===== src/rtl/i2s_pkg.sv =====
// Shared constants for the I2S slave transmitter: word width, channel-mapping
// encodings and synchroniser depth.
package i2s_pkg;
  localparam int WORD_W_DEF   = 16;
  localparam int LR_LEFT_ONLY = 0;
  localparam int LR_DUAL_MONO = 1;
  localparam int LR_STEREO    = 2;
  localparam int SYNC_STAGES  = 2;

  typedef enum logic {
    SLOT_L = 1'b0,
    SLOT_R = 1'b1
  } slot_e;
endpackage


===== src/rtl/sync_fifo.sv =====
// Single-clock FIFO with first-word fall-through output and occupancy count.
module sync_fifo #(
  parameter int WORD_W = 16,
  parameter int DEPTH  = 4
) (
  input  logic                     clk,
  input  logic                     rst_n,
  input  logic                     push,
  input  logic                     pop,
  input  logic [WORD_W-1:0]        din,
  output logic [WORD_W-1:0]        dout,
  output logic [$clog2(DEPTH):0]   level,
  output logic                     full,
  output logic                     empty
);
  localparam int AW = $clog2(DEPTH);
  localparam int LW = AW + 1;

  logic [WORD_W-1:0] mem [DEPTH];
  logic [AW-1:0]     wr_ptr;
  logic [AW-1:0]     rd_ptr;
  logic              do_push;
  logic              do_pop;

  assign full    = (level == LW'(DEPTH));
  assign empty   = (level == '0);
  // A full FIFO still takes a write when the same clk frees a slot.
  assign do_push = push && (!full || pop);
  assign do_pop  = pop && !empty;
  assign dout    = mem[rd_ptr];

  always_ff @(posedge clk) begin
    if (do_push) mem[wr_ptr] <= din;
  end

  always_ff @(posedge clk or negedge rst_n) begin
    if (!rst_n) begin
      wr_ptr <= '0;
      rd_ptr <= '0;
      level  <= '0;
    end else begin
      if (do_push) wr_ptr <= wr_ptr + AW'(1);
      if (do_pop)  rd_ptr <= rd_ptr + AW'(1);
      case ({do_push, do_pop})
        2'b10:   level <= level + LW'(1);
        2'b01:   level <= level - LW'(1);
        default: level <= level;
      endcase
    end
  end
endmodule


===== src/rtl/i2s_slave_tx.sv =====
// Clock-slave Philips I2S transmitter: oversamples external sck/ws on clk and
// shifts buffered samples out MSB first, one sck after each ws transition.
module i2s_slave_tx
  import i2s_pkg::*;
#(
  parameter int WORD_W  = WORD_W_DEF,
  parameter int DEPTH   = 4,
  parameter int LR_MODE = LR_LEFT_ONLY
) (
  input  logic                   clk,
  input  logic                   rst_n,
  input  logic                   sck_in,
  input  logic                   ws_in,
  output logic                   sd_out,
  input  logic                   tx_en,
  input  logic [WORD_W-1:0]      sample_in,
  input  logic                   sample_vld,
  output logic                   sample_rdy,
  output logic [$clog2(DEPTH):0] fifo_level,
  output logic                   underrun
);
  localparam int CW = $clog2(WORD_W + 1);

  logic [SYNC_STAGES-1:0] sck_sync, ws_sync;
  logic                   sck_s, sck_p, ws_s, rise, fall;
  logic                   ws_r, pending, started, en_frame, rdy_en;
  slot_e                  slot_r;
  logic [WORD_W-1:0]      shreg, copy, head, load_word;
  logic [CW-1:0]          bits_left;
  logic                   load, is_left, slot_en, pop_req;
  logic                   push, pop, full, empty;

  assign sck_s = sck_sync[SYNC_STAGES-1];
  assign ws_s  = ws_sync[SYNC_STAGES-1];
  assign rise  = sck_s && !sck_p;
  assign fall  = !sck_s && sck_p;

  // Valid/ready: a sample transfers on any clk where sample_vld && sample_rdy;
  // sample_rdy depends only on the registered level, never on sample_vld.
  assign sample_rdy = rdy_en && !full;
  assign push       = sample_vld && sample_rdy;
  assign pop        = pop_req && !empty;

  sync_fifo #(.WORD_W(WORD_W), .DEPTH(DEPTH)) u_fifo (
    .clk   (clk),
    .rst_n (rst_n),
    .push  (push),
    .pop   (pop),
    .din   (sample_in),
    .dout  (head),
    .level (fifo_level),
    .full  (full),
    .empty (empty)
  );

  always_ff @(posedge clk or negedge rst_n) begin
    if (!rst_n) begin
      sck_sync <= '0;
      ws_sync  <= '0;
      sck_p    <= 1'b0;
    end else begin
      sck_sync <= {sck_sync[SYNC_STAGES-2:0], sck_in};
      ws_sync  <= {ws_sync[SYNC_STAGES-2:0], ws_in};
      sck_p    <= sck_s;
    end
  end

  // Nothing is sent until the first left slot has been seen since reset.
  always_comb begin
    load      = fall && pending;
    is_left   = (slot_r == SLOT_L);
    slot_en   = is_left ? tx_en : en_frame;
    pop_req   = 1'b0;
    load_word = '0;
    if (load && (started || is_left) && slot_en) begin
      case (LR_MODE)
        LR_LEFT_ONLY: pop_req = is_left;
        LR_DUAL_MONO: pop_req = is_left;
        default:      pop_req = 1'b1;
      endcase
      if (pop_req) load_word = empty ? '0 : head;
      else if (LR_MODE == LR_DUAL_MONO) load_word = copy;
    end
  end

  always_ff @(posedge clk or negedge rst_n) begin
    if (!rst_n) begin
      ws_r     <= 1'b0;
      pending  <= 1'b0;
      slot_r   <= SLOT_L;
      started  <= 1'b0;
      en_frame <= 1'b0;
      copy     <= '0;
      rdy_en   <= 1'b0;
      underrun <= 1'b0;
    end else begin
      rdy_en   <= 1'b1;
      underrun <= pop_req && empty;
      if (rise) begin
        ws_r <= ws_s;
        if (ws_s != ws_r) begin
          pending <= 1'b1;
          slot_r  <= ws_s ? SLOT_R : SLOT_L;
        end
      end else if (load) begin
        pending <= 1'b0;
        if (is_left) begin
          started  <= 1'b1;
          en_frame <= tx_en;
          copy     <= load_word;
        end
      end
    end
  end

  // Past the last word bit the line idles at 0 until the next slot start.
  always_ff @(posedge clk or negedge rst_n) begin
    if (!rst_n) begin
      sd_out    <= 1'b0;
      shreg     <= '0;
      bits_left <= '0;
    end else if (load) begin
      sd_out    <= load_word[WORD_W-1];
      shreg     <= load_word << 1;
      bits_left <= CW'(WORD_W - 1);
    end else if (fall) begin
      if (bits_left != '0) begin
        sd_out    <= shreg[WORD_W-1];
        shreg     <= shreg << 1;
        bits_left <= bits_left - CW'(1);
      end else begin
        sd_out <= 1'b0;
      end
    end
  end
endmodule


===== config.mk =====
export PLATFORM = ihp-sg13g2
export DESIGN_NAME = i2s_slave_tx
export DESIGN_NICKNAME = d
export VERILOG_FILES = /design/src/rtl/i2s_pkg.sv /design/src/rtl/sync_fifo.sv /design/src/rtl/i2s_slave_tx.sv
export SDC_FILE = /design/constraint.sdc
export NUM_CORES = 1
export LEC_CHECK = 0
export BUFFER_PORTS_ARGS = -buffer_cell sg13g2_buf_4
export CAP_MARGIN = 20
export CORE_MARGIN = 20
export CORE_UTILIZATION = 49
export DETAILED_ROUTE_END_ITERATION = 8
export PLACE_DENSITY = 0.69
export SYNTH_ARGS = -nofsm -noshare
export SYNTH_HDL_FRONTEND = slang
export SYNTH_SLANG_ARGS = --single-unit

===== constraint.sdc =====
create_clock -name clk -period 1.3 [get_ports clk]
set_input_delay 0.26 -clock clk [delete_from_list [all_inputs] [get_ports clk]]
set_output_delay 0.26 -clock clk [all_outputs]
set_load 0.03 [all_outputs]

======== Word-level counts from Yosys, hierarchy flattened ========
Memories as Yosys holds them, arrays and structs flattened.
Index checks and enable logic that the tools add are counted.
storage, ports and cells
  output and inout bits ................... 6
  bits in writable memories ............... 64
  register bits ........................... 41
  memories kept ........................... 1
memories
  memory      depth  width  rd ports  clocked after memory_dff  write ports  RTL line         text
  u_fifo.mem  4      16     1         0                         1            sync_fifo.sv:19  logic [WORD_W-1:0] mem [DEPTH];
cells by class
  add/subtract/negate cells ............... 5
  muxes and demuxes ....................... 21
  bitwise logic cells ..................... 2
  eq/ne operators ......................... 5
  reductions and logical operators ........ 28
operators with widths
  cell                 count
  $mux 16              6
  $mux 5               3
  $logic_and 1x1->1    11
  $mux 1               11
  $reduce_and 2->1     4
  $reduce_bool 2->1    4
  $pmux 3 s2           1
  $reduce_bool 5->1    1
  $sub 5x1->5 const B  1
  $add 2x1->2 const B  2
  $logic_not 1->1      4
  $add 3x1->3 const B  1
  $eq 3x3->1 const B   1
  $logic_not 3->1      1
  $reduce_and 3->1     1
  $sub 3x1->3 const B  1
  $eq 2x1->1 const B   1
  $eq 2x2->1 const B   1
  $logic_or 1x1->1     2
  $ne 2x1->1 const B   1
  $not 1->1            2
  $ne 1x1->1           1

======== Logic depth before layout (Yosys ltp) ========
Gate-level depths: netlist of run 1.
  depth after elaboration ................. 11
  mapped depth ............................ 7
  gate-level depth less buffers ........... 5

======== Hierarchy ========
From an unflattened synthesis of run 1, not the netlist that was laid out.
second synthesis, totals
  cell total of the unflattened synthesis .. 366
  area, all modules ....................... 9,013.9 um^2
by module, submodules not included
  module        sequential area each (um^2)  cells an instance  area an instance (um^2)  times used
  sync_fifo     3,478.2                      205                5,969.3                  1
  i2s_slave_tx  1,518.7                      161                3,044.5                  1

======== Worst setup path before layout of run 1 ========
Ideal clock, no wire load.
  path type ............................... register to register
  from .................................... reg u_fifo.level[0]
  to ...................................... mem u_fifo.mem[0][10]
  data arrival time ....................... 1.177 ns
  library setup time ...................... 0.123 ns
  buffers on the path ..................... 1
  path slack .............................. 0.000 ns
  required time ........................... 1.177 ns
  cell stages (with the launch flop) ...... 7
  cell sequence ........................... dfrbpq_1 nor2_2 a21oi_2 inv_2 nor3_2 buf_8 mux2_2
on the way
  longest elaborated chain between the ends .. 7
RTL lines
  element                                                       RTL line                                                 text
  from (decl)                                                   sync_fifo.sv:12                                          output logic [$clog2(DEPTH):0] level,
  from (signal assigned)                                        sync_fifo.sv:45                                          2'b10: level <= level + LW'(1);
  from (signal assigned)                                        sync_fifo.sv:46                                          2'b01: level <= level - LW'(1);
  from (signal assigned)                                        sync_fifo.sv:47                                          default: level <= level;
  $eq 3x3->1 / $logic_not 3->1 (equally long branches)          sync_fifo.sv:25, sync_fifo.sv:26
  $logic_not 1->1, on equally long branches                     sync_fifo.sv:28, i2s_slave_tx.sv:40, i2s_slave_tx.sv:42
  $logic_and 1x1->1, on equally long branches                   i2s_slave_tx.sv:40, i2s_slave_tx.sv:42
  $logic_and 1x1->1 / $logic_or 1x1->1 (equally long branches)  i2s_slave_tx.sv:41, sync_fifo.sv:28
  $logic_and 1x1->1 (*)                                         sync_fifo.sv:28                                          assign do_push = push && (!full || pop);
  $mux 1 (*)                                                    sync_fifo.sv:33                                          if (do_push) mem[wr_ptr] <= din;
  $mux 1 (implied by the code) (*)                              sync_fifo.sv:33
  to (decl)                                                     sync_fifo.sv:19
Every way passes the cells marked *; elsewhere a longest branch is shown, timed or not.

======== Final worst setup path of run 1 ========
  from .................................... reg u_fifo.level[1]
  to ...................................... mem u_fifo.mem[1][4]
The elaborated chain is that of the path after synthesis.

==> impl_results.md, run 1 <==
* Syn Area/Cell at around 26 um^2
* I/O Buffers at 27
* Top cells by area, synth: dfrbpq_1 (62%), mux2_1 (11%), mux4_1 (7.5%)
* Max-fanout violation count at 1
* Crit-path max cell delay at around 0.24 ns
* Leak at ~470 nW
* Mapped Cells at 313
* Post-DR vias/cell at 6.03
* Initial antenna violation count at 0
* CTS root buf: buf_4
* HP Class: primary input to register
* Metal3 usage at 9.87%
* Final min period at around 1.2 ns
* Die width at 168 um
* Post-CTS setup buffer count at 0
* Area leader, netlist: dfrbpq_1
* Clock tree buffer depth at 2
* Final nets at 464
* Metal2 Usage GRT at between 10% and 20%
* GR peak layer: Metal2
* 1st-pass router iterations at 4
* CTS tree: done
* DR DRC count at 0
* Flops & latches, synth at between 100 and 150
* Prevailing post-synth register cell: dfrbpq_1
* Status: complete, but fails checks
* Layout Skew at around 0.0034 ns
* Type of origin of the critical path: register
* Tot GR Track Use at about 6.1%
* Std-Cell Rows at 33
* Area Growth Syn to Fin at 17.6%
* # IOs at 28
* Metal4 Usage GRT at 0%
* Fill cells at between 700 and 800
* WP data arrival at between 1 and 1.5 ns
* Cell Chain, Critical Path: nor2_2, a21oi_2, nand2_1, or2_1, buf_1, mux2_1
* Worst-Margin Slew at about 0.27 ns
* Final setup viols at 0
* Top cell type's share of synthesized area at between 60% and 70%
* Per-cell routed wire length at roughly 27 um
* Gr ovfl total at 0
* Seq/Total Area, Yosys at around 60%
* Final instance area at roughly 9500 um^2
* Number of routed nets with antenna violations at 0
* Via count at 2,715
* Fraction of layout cells with a size suffix above 1 at 17.1%
* Clk sinks at approximately 100
* Clock Latency Late Sink at 0.34 ns
* Final Cycle Share at roughly nine tenths
* RSZ-0062 raised after global routing: false
* Final WL at roughly 12,000 um
* Chip Height at approximately 170 um
* Antenna Cells at 0
* GP Congestion at between 0.4 and 0.5
* Worst EP required at 1.52 ns
* Max VDD drop at between 10 and 15 mV
* Post-synth cell types at 30
* Largest net degree at the start of global routing at 17
* First-pass GRT wire length at 19,500 um
* Setup TNS Final at 0 ns
* DP HPWL at 9000 um
* Final Hold Fails at 0
* Pwr/cell area at 1080 nW/um^2
* DIE AREA at approximately 28,000 um^2
* Vias in the first global route at around 3.0k
* Rel. slew slack at between 80% and 90%
* Initial Utilization at about half
* Num CTS Buffers at 17
* Core ar. at roughly 16,000 um^2
* Peak Freq at 845 MHz
* Placed cell area at roughly 9000 um^2
* Worst setup EP type: register
* YS warnings at 1
* Fin worst setup slack at between 0.1 and 0.15 ns
* Worst-path fanout max at 6
* Failing checks: fanout limit
* DR iter-0 viols at 100
* Max Cap Viol at 0
* Tap Cells at 0
* Worst hold margin at 0.122 ns
* H-tree Lvls at 4
* Clock slew at the register clock pins of the worst setup and hold paths at 0.04 ns
* Post-Place Setup Slack at roughly 0.051 ns
* Syn Std Cell Area at approximately 8100 um^2
* Slowest CP cell: dfrbpq_1
* Critical path class: register to register
* Number of max-slew violations in the final report at 0
[report_power, final]
part           internal [mW]  switching (mW)
clock network          0.952           0.759
registers               5.93           0.521
logic                   1.39           0.769
[repair_timing]
item / 4_1_cts / 5_1_grt
endpoints found under the setup margin: 0 / 8
resized for setup: 0 / 1
hold buffers: 2 / 0
endpoints found under the hold margin: 2 / 0
[Yosys cell counts, drive strengths merged (2+ instances only)]
cell    count
a21oi      21
a22oi      17
and2        2
buf        17
dfrbpq    102
inv         5
mux2       65
mux4       16
nand2       9
nand2b      5
nand3       2
nand3b      2
nor2       22
nor2b       3
nor3        4
nor4        2
o21ai       5
xnor2       8
xor2        3
[stage by stage]
| step | utilization (%) | std cells | power, mW |
|---|---|---|---|
| 2_1_floorplan | - | 377 | 8.04 |
| 3_3_place_gp | 56.5 | 421 | 8.60 |
| 3_5_place_dp | 56.5 | 421 | 8.67 |
| 4_1_cts | 59.5 | 450 | 10.4 |
| 5_1_grt | 59.5 | 450 | 10.8 |
| 6_report | 59.5 | 450 | 10.3 |
[final cells by class]
type,instances,area (um^2),share of cell area [%]
clock buffers,17,392,4.12
flip-flops and latches,102,5000,52.5
tie cells,65,472,4.96
repair buffers,63,693,7.28
inverters,5,29.0,0.305
clock inverters,10,54.4,0.572
multi-input cells,188,2880,30.2
[critical path, delay by kind of cell, from the launching register on]
family / cells / cell delay [ns]
flops: 1 / 0.24
compound gates: 1 / 0.15
buf+inv: 1 / 0.18
simple gates: 3 / 0.33
mux: 1 / 0.17
[state kept, by name, indices dropped and copies added, names as in the netlist, 2 cells and up]
name and flops:
bits_left 5, sck_sync 2, shreg 15, u_fifo.level 3, u_fifo.mem 64, u_fifo.rd_ptr 2, u_fifo.wr_ptr 2, ws_sync 2
[layer usage]
layer	wire length (um)	share of wire (%)
Metal4	27	0.23
Metal5	0	0
Metal2	6510	54
Metal3	5460	46
[cells by family after synthesis]
logic type | Yosys count | synth area share [%]
buffers and inverters | 22 | 2.71
AO/OA/AOI/OAI | 44 | 5.49
AND/OR/NAND/NOR | 52 | 5.49
other | 1 | 0.0897
flip-flops | 102 | 61.8
multiplexers | 81 | 22.5
XOR/XNOR | 11 | 1.97
[final timing paths]
kind,start,endpoint,slack [ns],depth (start not counted)
worst max-delay path,u_fifo.level[1],u_fifo.mem[1][4],0.12,6
worst min-delay path,sample_in[0],u_fifo.mem[2][0],0.12,2
worst max register to register,u_fifo.level[1],u_fifo.mem[1][4],0.12,6
worst min register to register,sck_sync[0],sck_sync[1],0.19,0
max in group asynchronous,rst_n,shreg[11],0.88,2
min in group asynchronous,rst_n,bits_left[4],0.13,1
[layout by cell type, fill, tap and decap left out, drive strengths merged, types with 5 or more instances in the layout]
cell type,n
a22oi,17
xnor2,8
nand2b,5
o21ai,5
inv,15
mux4,16
mux2,65
buf,78
nor2,22
nand2,9
tiehi,65
a21oi,21
dfrbpq,102
(Power assumes the default switching activity.)
==> run 2, diff against run 1 <==
--- a/config.mk
+++ b/config.mk
@@ -10,6 +10,7 @@
 export CORE_MARGIN = 20
 export CORE_UTILIZATION = 49
 export DETAILED_ROUTE_END_ITERATION = 8
+export HOLD_SLACK_MARGIN = 0.03
 export PLACE_DENSITY = 0.69
 export SYNTH_ARGS = -nofsm -noshare
 export SYNTH_HDL_FRONTEND = slang
==> constraint.sdc (replaced) <==
create_clock -name clk -period 1.3 [get_ports clk]
set_input_delay 0.195 -clock clk [delete_from_list [all_inputs] [get_ports clk]]
set_output_delay 0.195 -clock clk [all_outputs]
set_load 0.03 [all_outputs]
==> run 2 against run 1 <==
Effect of this change: the flow still finishes with violations (fanout limit); flip-flop and latch count stayed put; global-route usage is 0.15 points lower; power hardly changed; worst setup slack better by 0.036 ns; critical path depth stayed put; combinational power hardly changed; cell area is 1.3% higher; clock-buffer cell count stayed put; clock skew is 0.0051 ns higher; critical endpoint is now u_fifo.mem[1][11]; highest routed layer unchanged.
==> impl_results.md, run 2 (synthesis results as in run 1) <==
* Cell Chain, Critical Path: nor2_2, a21oi_2, nand2_1, or2_1, buf_2, mux2_1
* Final Cycle Share at 88.3% (-2.7 points)
* WP data arrival at 1.36 ns (-0.05 ns)
* Std-Cell Rows at 33 (unchanged)
* Max reg flops at 64 (unchanged)
* Worst setup EP type: register
* Final Hold Fails at 0 (unchanged)
* Metal4 routed WL at 11 um (-59%)
* Final nets at 470 (+1.3%)
* CTS tree: done
* Most flops, register: u_fifo.mem
* Slowest CP cell: dfrbpq_2
* Antenna Cells at 0 (unchanged)
* Clock tree buffer depth at 2 (unchanged)
* Pwr/cell area at 1070 nW/um^2 (-1.2%)
* CTS root buf: buf_4
* Max Used Layer: Metal4
* Worst-Margin Slew at 0.282 ns (+0.0149 ns)
* Comb pwr share at 21.2% (+0.3 points)
* Final min period at 1.15 ns (-0.0356 ns)
* Clk sinks at 102 (unchanged)
* Sw Pwr at 2.02 mW (-1.2%)
* Clk pwr share at 16.5% (about the same)
* Clock Latency Late Sink at 0.34 ns (about the same)
* Max Cap Viol at 0 (unchanged)
* Peak Freq at 871 MHz (+3.1%)
* Crit-path max cell delay at 0.22 ns (-0.02 ns)
* Area Growth Syn to Fin at 19.1%
* Post-DR vias/cell at 5.88 (-2.6%)
* DR iter-0 viols at 103 (+3.0%)
* DIE AREA at 28,400 um^2 (unchanged)
* RSZ-0062 raised after global routing: false
* Fill cells at 776 (-1.3%)
* Commonest non-fill, non-tap cells in the layout: dfrbpq_1 (101), tiehi (65), mux2_1 (49), buf_4 (32), nor2_1 (21)
* Int Power at 8.30 mW (+0.33%)
* 1st-pass router iterations at 4 (unchanged)
* Placed cell area at 9040 um^2 (+0.18%)
* Core ar. at 16,000 um^2 (unchanged)
* Initial Utilization at 50.6% (unchanged)
* Vias in the first global route at 2,983 (+0.27%)
* Routed length on Metal2 at 6300 um (-3.1%)
* DP HPWL at 8740 um (-3.0%)
* Worst-path fanout max at 7 (+1)
* Rel. slew slack at 88.8% (-0.60 points)
* Layout Skew at 0.00855 ns (+0.00514 ns)
* Commonest non-fill, non-tap cell in the layout: dfrbpq_1
* Switching Share at 19.6% (-0.25 points)
* Chip Height at 168 um (unchanged)
* Routed wl Metal3 at 5530 um (+1.2%)
* Status: complete, but fails checks
* Sequential share of power at 62.3% (-0.2 points)
* Failing checks: fanout limit
* Final setup viols at 0 (unchanged)
* Worst hold margin at 0.0605 ns (-0.0619 ns)
* Initial antenna violation count at 0 (unchanged)
* Worst EP required at 1.51 ns (about the same)
* I/O Buffers at 27 (unchanged)
* Max VDD drop at 9.97 mV (-7.6%)
* GP Congestion at 0.490 (+1.6%)
* Tot GR Track Use at 5.94% (-0.15 points)
* Gr ovfl total at 0 (unchanged)
* Setup TNS Final at 0 ns (unchanged)
* H-tree Lvls at 4 (unchanged)
* Type of origin of the critical path: register
* Largest net degree at the start of global routing at 17 (unchanged)
* Clock slew at the register clock pins of the worst setup and hold paths at 0.04 ns (about the same)
* Tap Cells at 0 (unchanged)
* Final instance area at 9640 um^2 (+1.3%)
* Number of routed nets with antenna violations at 0 (unchanged)
* Num CTS Buffers at 17 (unchanged)
* Final core utilization at 60.3% (+0.76 points)
* HP Class: primary input to register
* Per-cell routed wire length at 26.0 um (-2.6%)
* Post-CTS setup buffer count at 0 (unchanged)
* Max-fanout violation count at 1 (unchanged)
* Final WL at 11,800 um (-1.3%)
* Critical path class: register to register
* # IOs at 28 (unchanged)
* First-pass GRT wire length at 19,100 um (-1.9%)
* Number of max-slew violations in the final report at 0 (unchanged)
* Top flop regs: u_fifo.mem (64), shreg (15), bits_left (5)
* Flop-to-flop setup slack at 0.15 ns (+0.04 ns)
* Leak at 463 nW (-1.3%)
* Fraction of layout cells with a size suffix above 1 at 17.8% (+0.65 points)
* Via count at 2,681 (-1.3%)
* Die width at 168 um (unchanged)
* DR DRC count at 0 (unchanged)
==> run 2: cell types whose count changed in the layout (fill, tap and decap cells not counted), sizes merged <==
cell / previous run / this run
buf: 78 / 77
dlygate4sd3: 2 / 9
==> run 2: per-stage QoR <==
stage	power [mW]	std cells	setup slack, ns
after floorplan	8.04	377	0.0190
after global placement	8.59	420	0.126
after detailed placement	8.67	420	0.125
after CTS	10.4	449	0.115
after global routing	10.8	456	0.0223
final	10.3	456	0.152
==> run 2: worst paths after layout <==
path                                endpoint  cells after the start       startpoint
min reg2reg                      sck_sync[1]                      0      sck_sync[0]
min                         u_fifo.mem[1][7]                      2     sample_in[7]
max reg2reg                u_fifo.mem[1][11]                      6  u_fifo.level[0]
max                        u_fifo.mem[1][11]                      6  u_fifo.level[0]
max in group asynchronous           shreg[9]                      3            rst_n
min in group asynchronous               ws_r                      1            rst_n
==> run 2: worst max-delay path: cells and delay by family (launching register included) <==
| family | cells | cell delay [ns] |
|---|---|---|
| multiplexers | 1 | 0.15 |
| buffers and inverters | 1 | 0.14 |
| AO/OA/AOI/OAI | 1 | 0.13 |
| AND/OR/NAND/NOR | 3 | 0.37 |
| flip-flops | 1 | 0.22 |
==> run 2: area by class of cell <==
cell class	count	area [um^2]	share of cell area (%)
Clock buffer	17	392	4.07
Timing Repair Buffer	69	826	8.57
Tie cell	65	472	4.89
Sequential cell	102	5000	51.9
Clock inverter	10	54.4	0.565
Multi-Input combinational cell	188	2870	29.7
Inverter	5	29.0	0.301
==> run 2: power groups by stage <==
stage          Combinational [mW]  Sequential [mW]  Clock [mW]
5_1_grt                      2.38             6.53        1.85
3_5_place_dp                 2.19             6.48           0
6_report                     2.19             6.43        1.70
3_3_place_gp                 2.13             6.46           0
2_1_floorplan                1.70             6.34           0
4_1_cts                      2.21             6.44        1.75
==> run 2: layer usage <==
| layer | GRT usage (%) | vias up |
|---|---|---|
| Metal1 | - | 1444 |
| Metal2 | 14.0 | 1233 |
| Metal3 | 10.2 | 4 |
| Metal4 | 0 | 0 |
| Metal5 | 0 | - |
==> run 2: timing repair <==
action | CTS | global route
endpoints found under the setup margin | 0 | 1
hold buffers | 2 | 7
gates resized for setup | 0 | 1
endpoints found under the hold margin | 2 | 9
==> run 3, diff against run 2 <==
==> constraint.sdc (replaced) <==
create_clock -name clk -period 1.3 [get_ports clk]
set_input_delay 0.195 -clock clk [delete_from_list [all_inputs] [get_ports clk]]
set_output_delay 0.195 -clock clk [all_outputs]
set_load 0.02 [all_outputs]
==> run 3 against run 2 <==
Effect of this change: the flow still finishes with violations (fanout limit); worst setup slack got worse by 0.014 ns; register-to-register slack barely moved; sequential power hardly changed; die area did not move; critical path depth did not move; clock power barely moved; clock skew decreased by 0.0048 ns; wire length increased by 1.1%; utilization is 0.17 points higher; critical path type unchanged.
==> impl_results.md, run 3 (synthesis results as in run 1) <==
* Clk sinks at 102 (unchanged)
* Per-cell routed wire length at 26.0 um (+0.24%)
* Tap Cells at 0 (unchanged)
* R2r worst-path depth at 6 (unchanged)
* # resized after CTS at 0 (unchanged)
* Critical path class: register to register
* Number of max-slew violations in the final report at 0 (unchanged)
* Reg-to-Reg Start: u_fifo.level[0]
* First-pass GRT wire length at 19,200 um (+0.53%)
* Commonest non-fill, non-tap cells in the layout: dfrbpq_1 (102), tiehi (65), mux2_1 (49), buf_4 (32), buf_1 (23)
* Number of routed nets with antenna violations at 0 (unchanged)
* Area Growth Syn to Fin at 19.5%
* Metal4 routed WL at 50 um (+350%)
* Tot GR Track Use at 6.03% (+0.087 points)
* Std-Cell Rows at 33 (unchanged)
* Final Hold Fails at 0 (unchanged)
* DR DRC count at 0 (unchanged)
* RSZ-0062 raised after global routing: false
* DIE AREA at 28,400 um^2 (unchanged)
* Hold Startpoint: sample_in[14]
* Failing checks: fanout limit
* Worst setup EP type: register
* Clock tree buffer depth at 2 (unchanged)
* # IOs at 28 (unchanged)
* Placed Cells incl. Taps at 424 (+0.95%)
* Max reg flops at 64 (unchanged)
* GP Congestion at 0.489 (-0.12%)
* DP HPWL at 8860 um (+1.4%)
* Top flop regs: u_fifo.mem (64), shreg (15), bits_left (5)
* Most flops, register: u_fifo.mem
* Leak at 465 nW (+0.42%)
* Crit path buffers/inverters at 2 (+1)
* DR iter-0 viols at 116 (+13%)
* Final nets at 474 (+0.85%)
* Chip Height at 168 um (unchanged)
* Final min period at 1.16 ns (+0.0139 ns)
* Layout Skew at 0.00378 ns (-0.00477 ns)
* Via count at 2,703 (+0.82%)
* CP top delay family: simple AND/OR/NAND/NOR gates
* Fin worst setup slack at 0.138 ns (-0.0139 ns)
* CTS tree: done
* Num CTS Buffers at 17 (unchanged)
* Gr ovfl total at 0 (unchanged)
* Post-DR vias/cell at 5.88 (about the same)
* Crit-path max cell delay at 0.22 ns (about the same)
* Status: complete, but fails checks
* Commonest non-fill, non-tap cell in the layout: dfrbpq_1
* Cell Chain, Critical Path: buf_1, nor3_1, nor3_2, buf_1, nand2_1, xnor2_1
* Final WL at 12,000 um (+1.1%)
* Cell Count, Final, Fillers Out at 460 (+0.88%)
* I/O Buffers at 27 (unchanged)
* Worst EP required at 1.51 ns (about the same)
* Most frequent CP cell: buf_1
* Final Cycle Share at 89.4% (+1.1 points)
* Fraction of layout cells with a size suffix above 1 at 17.4% (-0.37 points)
* Routed length on Metal2 at 6630 um (+5.2%)
* 1st-pass router iterations at 4 (unchanged)
* Rel. slew slack at 89.9% (+1.1 points)
* Largest net degree at the start of global routing at 17 (unchanged)
* Worst hold margin at 0.0602 ns (-0.000301 ns)
* Reg-to-reg critical path endpoint: u_fifo.rd_ptr[1]
* Die width at 168 um (unchanged)
* Flop-to-flop setup slack at 0.14 ns (about the same)
* H-tree Lvls at 4 (unchanged)
* Routed wl Metal3 at 5290 um (-4.3%)
* Worst-path fanout max at 7 (unchanged)
* Power, Total at 10.3 mW (-0.12%)
* CTS root buf: buf_4
* Setup TNS Final at 0 ns (unchanged)
* Core ar. at 16,000 um^2 (unchanged)
* Slowest CP cell: nor3_2
* Hold path depth at 2 (unchanged)
* CTS Hold Buffers Added at 2 (unchanged)
* Final core utilization at 60.5% (+0.17 points)
* Worst-Margin Slew at 0.254 ns (-0.0274 ns)
* Post-Place Setup Slack at 0.0742 ns (-0.0511 ns)
* Placed cell area at 9070 um^2 (+0.32%)
* Initial Utilization at 50.6% (unchanged)
* Peak Freq at 861 MHz (-1.2%)
* Antenna Cells at 0 (unchanged)
* Max Cap Viol at 0 (unchanged)
* Hold EP: u_fifo.mem[2][14]
* Max VDD drop at 6.13 mV (-38%)
* Final instance area at 9670 um^2 (+0.28%)
* Final setup viols at 0 (unchanged)
* Pwr/cell area at 1070 nW/um^2 (-0.40%)
* WP data arrival at 1.38 ns (+0.02 ns)
* Clock slew at the register clock pins of the worst setup and hold paths at 0.04 ns (about the same)
* Initial antenna violation count at 0 (unchanged)
* Type of origin of the critical path: register
* HP Class: primary input to register
* Vias in the first global route at 2,970 (-0.44%)
* Fill cells at 773 (-0.39%)
* Post-CTS setup buffer count at 0 (unchanged)
* Clock Latency Late Sink at 0.34 ns (about the same)
* Max-fanout violation count at 1 (unchanged)
==> run 3: changes by cell type in the layout (fill, tap and decap cells not counted) <==
cell,change
buf_1,+4
dfrbpq_1,+1
dfrbpq_2,-1
==> run 3: cell type report <==
class	count	area [um^2]	area share, %
clock buffer	17	392	4.05
clock inverter	10	54.4	0.563
inverter	5	29.0	0.300
multi-input combinational	188	2870	29.7
sequential	102	5000	51.7
tie	65	472	4.88
timing repair buffer	73	855	8.84
==> run 3: layer usage <==
layer,part of all wire [%],track usage (%),up-vias
Metal5,0.058,0,-
Metal4,0.42,0,2
Metal3,44,9.81,24
Metal2,55,14.9,1226
Metal1,-,-,1451
==> run 3: worst max path at each step <==
stage | from | to | slack, ns | depth (start not counted)
finish | u_fifo.level[0] | u_fifo.rd_ptr[1] | 0.14 | 6
global route | sck_sync[1] | shreg[7] | 0.02 | 5
CTS | u_fifo.level[1] | u_fifo.mem[1][2] | 0.12 | 6
detailed placement | sample_vld | u_fifo.mem[1][4] | 0.07 | 7
global placement | sample_vld | u_fifo.mem[1][3] | 0.10 | 7
floorplan | u_fifo.level[0] | u_fifo.mem[0][10] | 0.04 | 6
==> run 3: where the power goes <==
part / internal, mW / switching (mW) / total [mW]
clock network: 0.952 / 0.749 / 1.70
registers: 5.93 / 0.486 / 6.41
logic: 1.42 / 0.781 / 2.20
total: 8.29 / 2.02 / 10.3
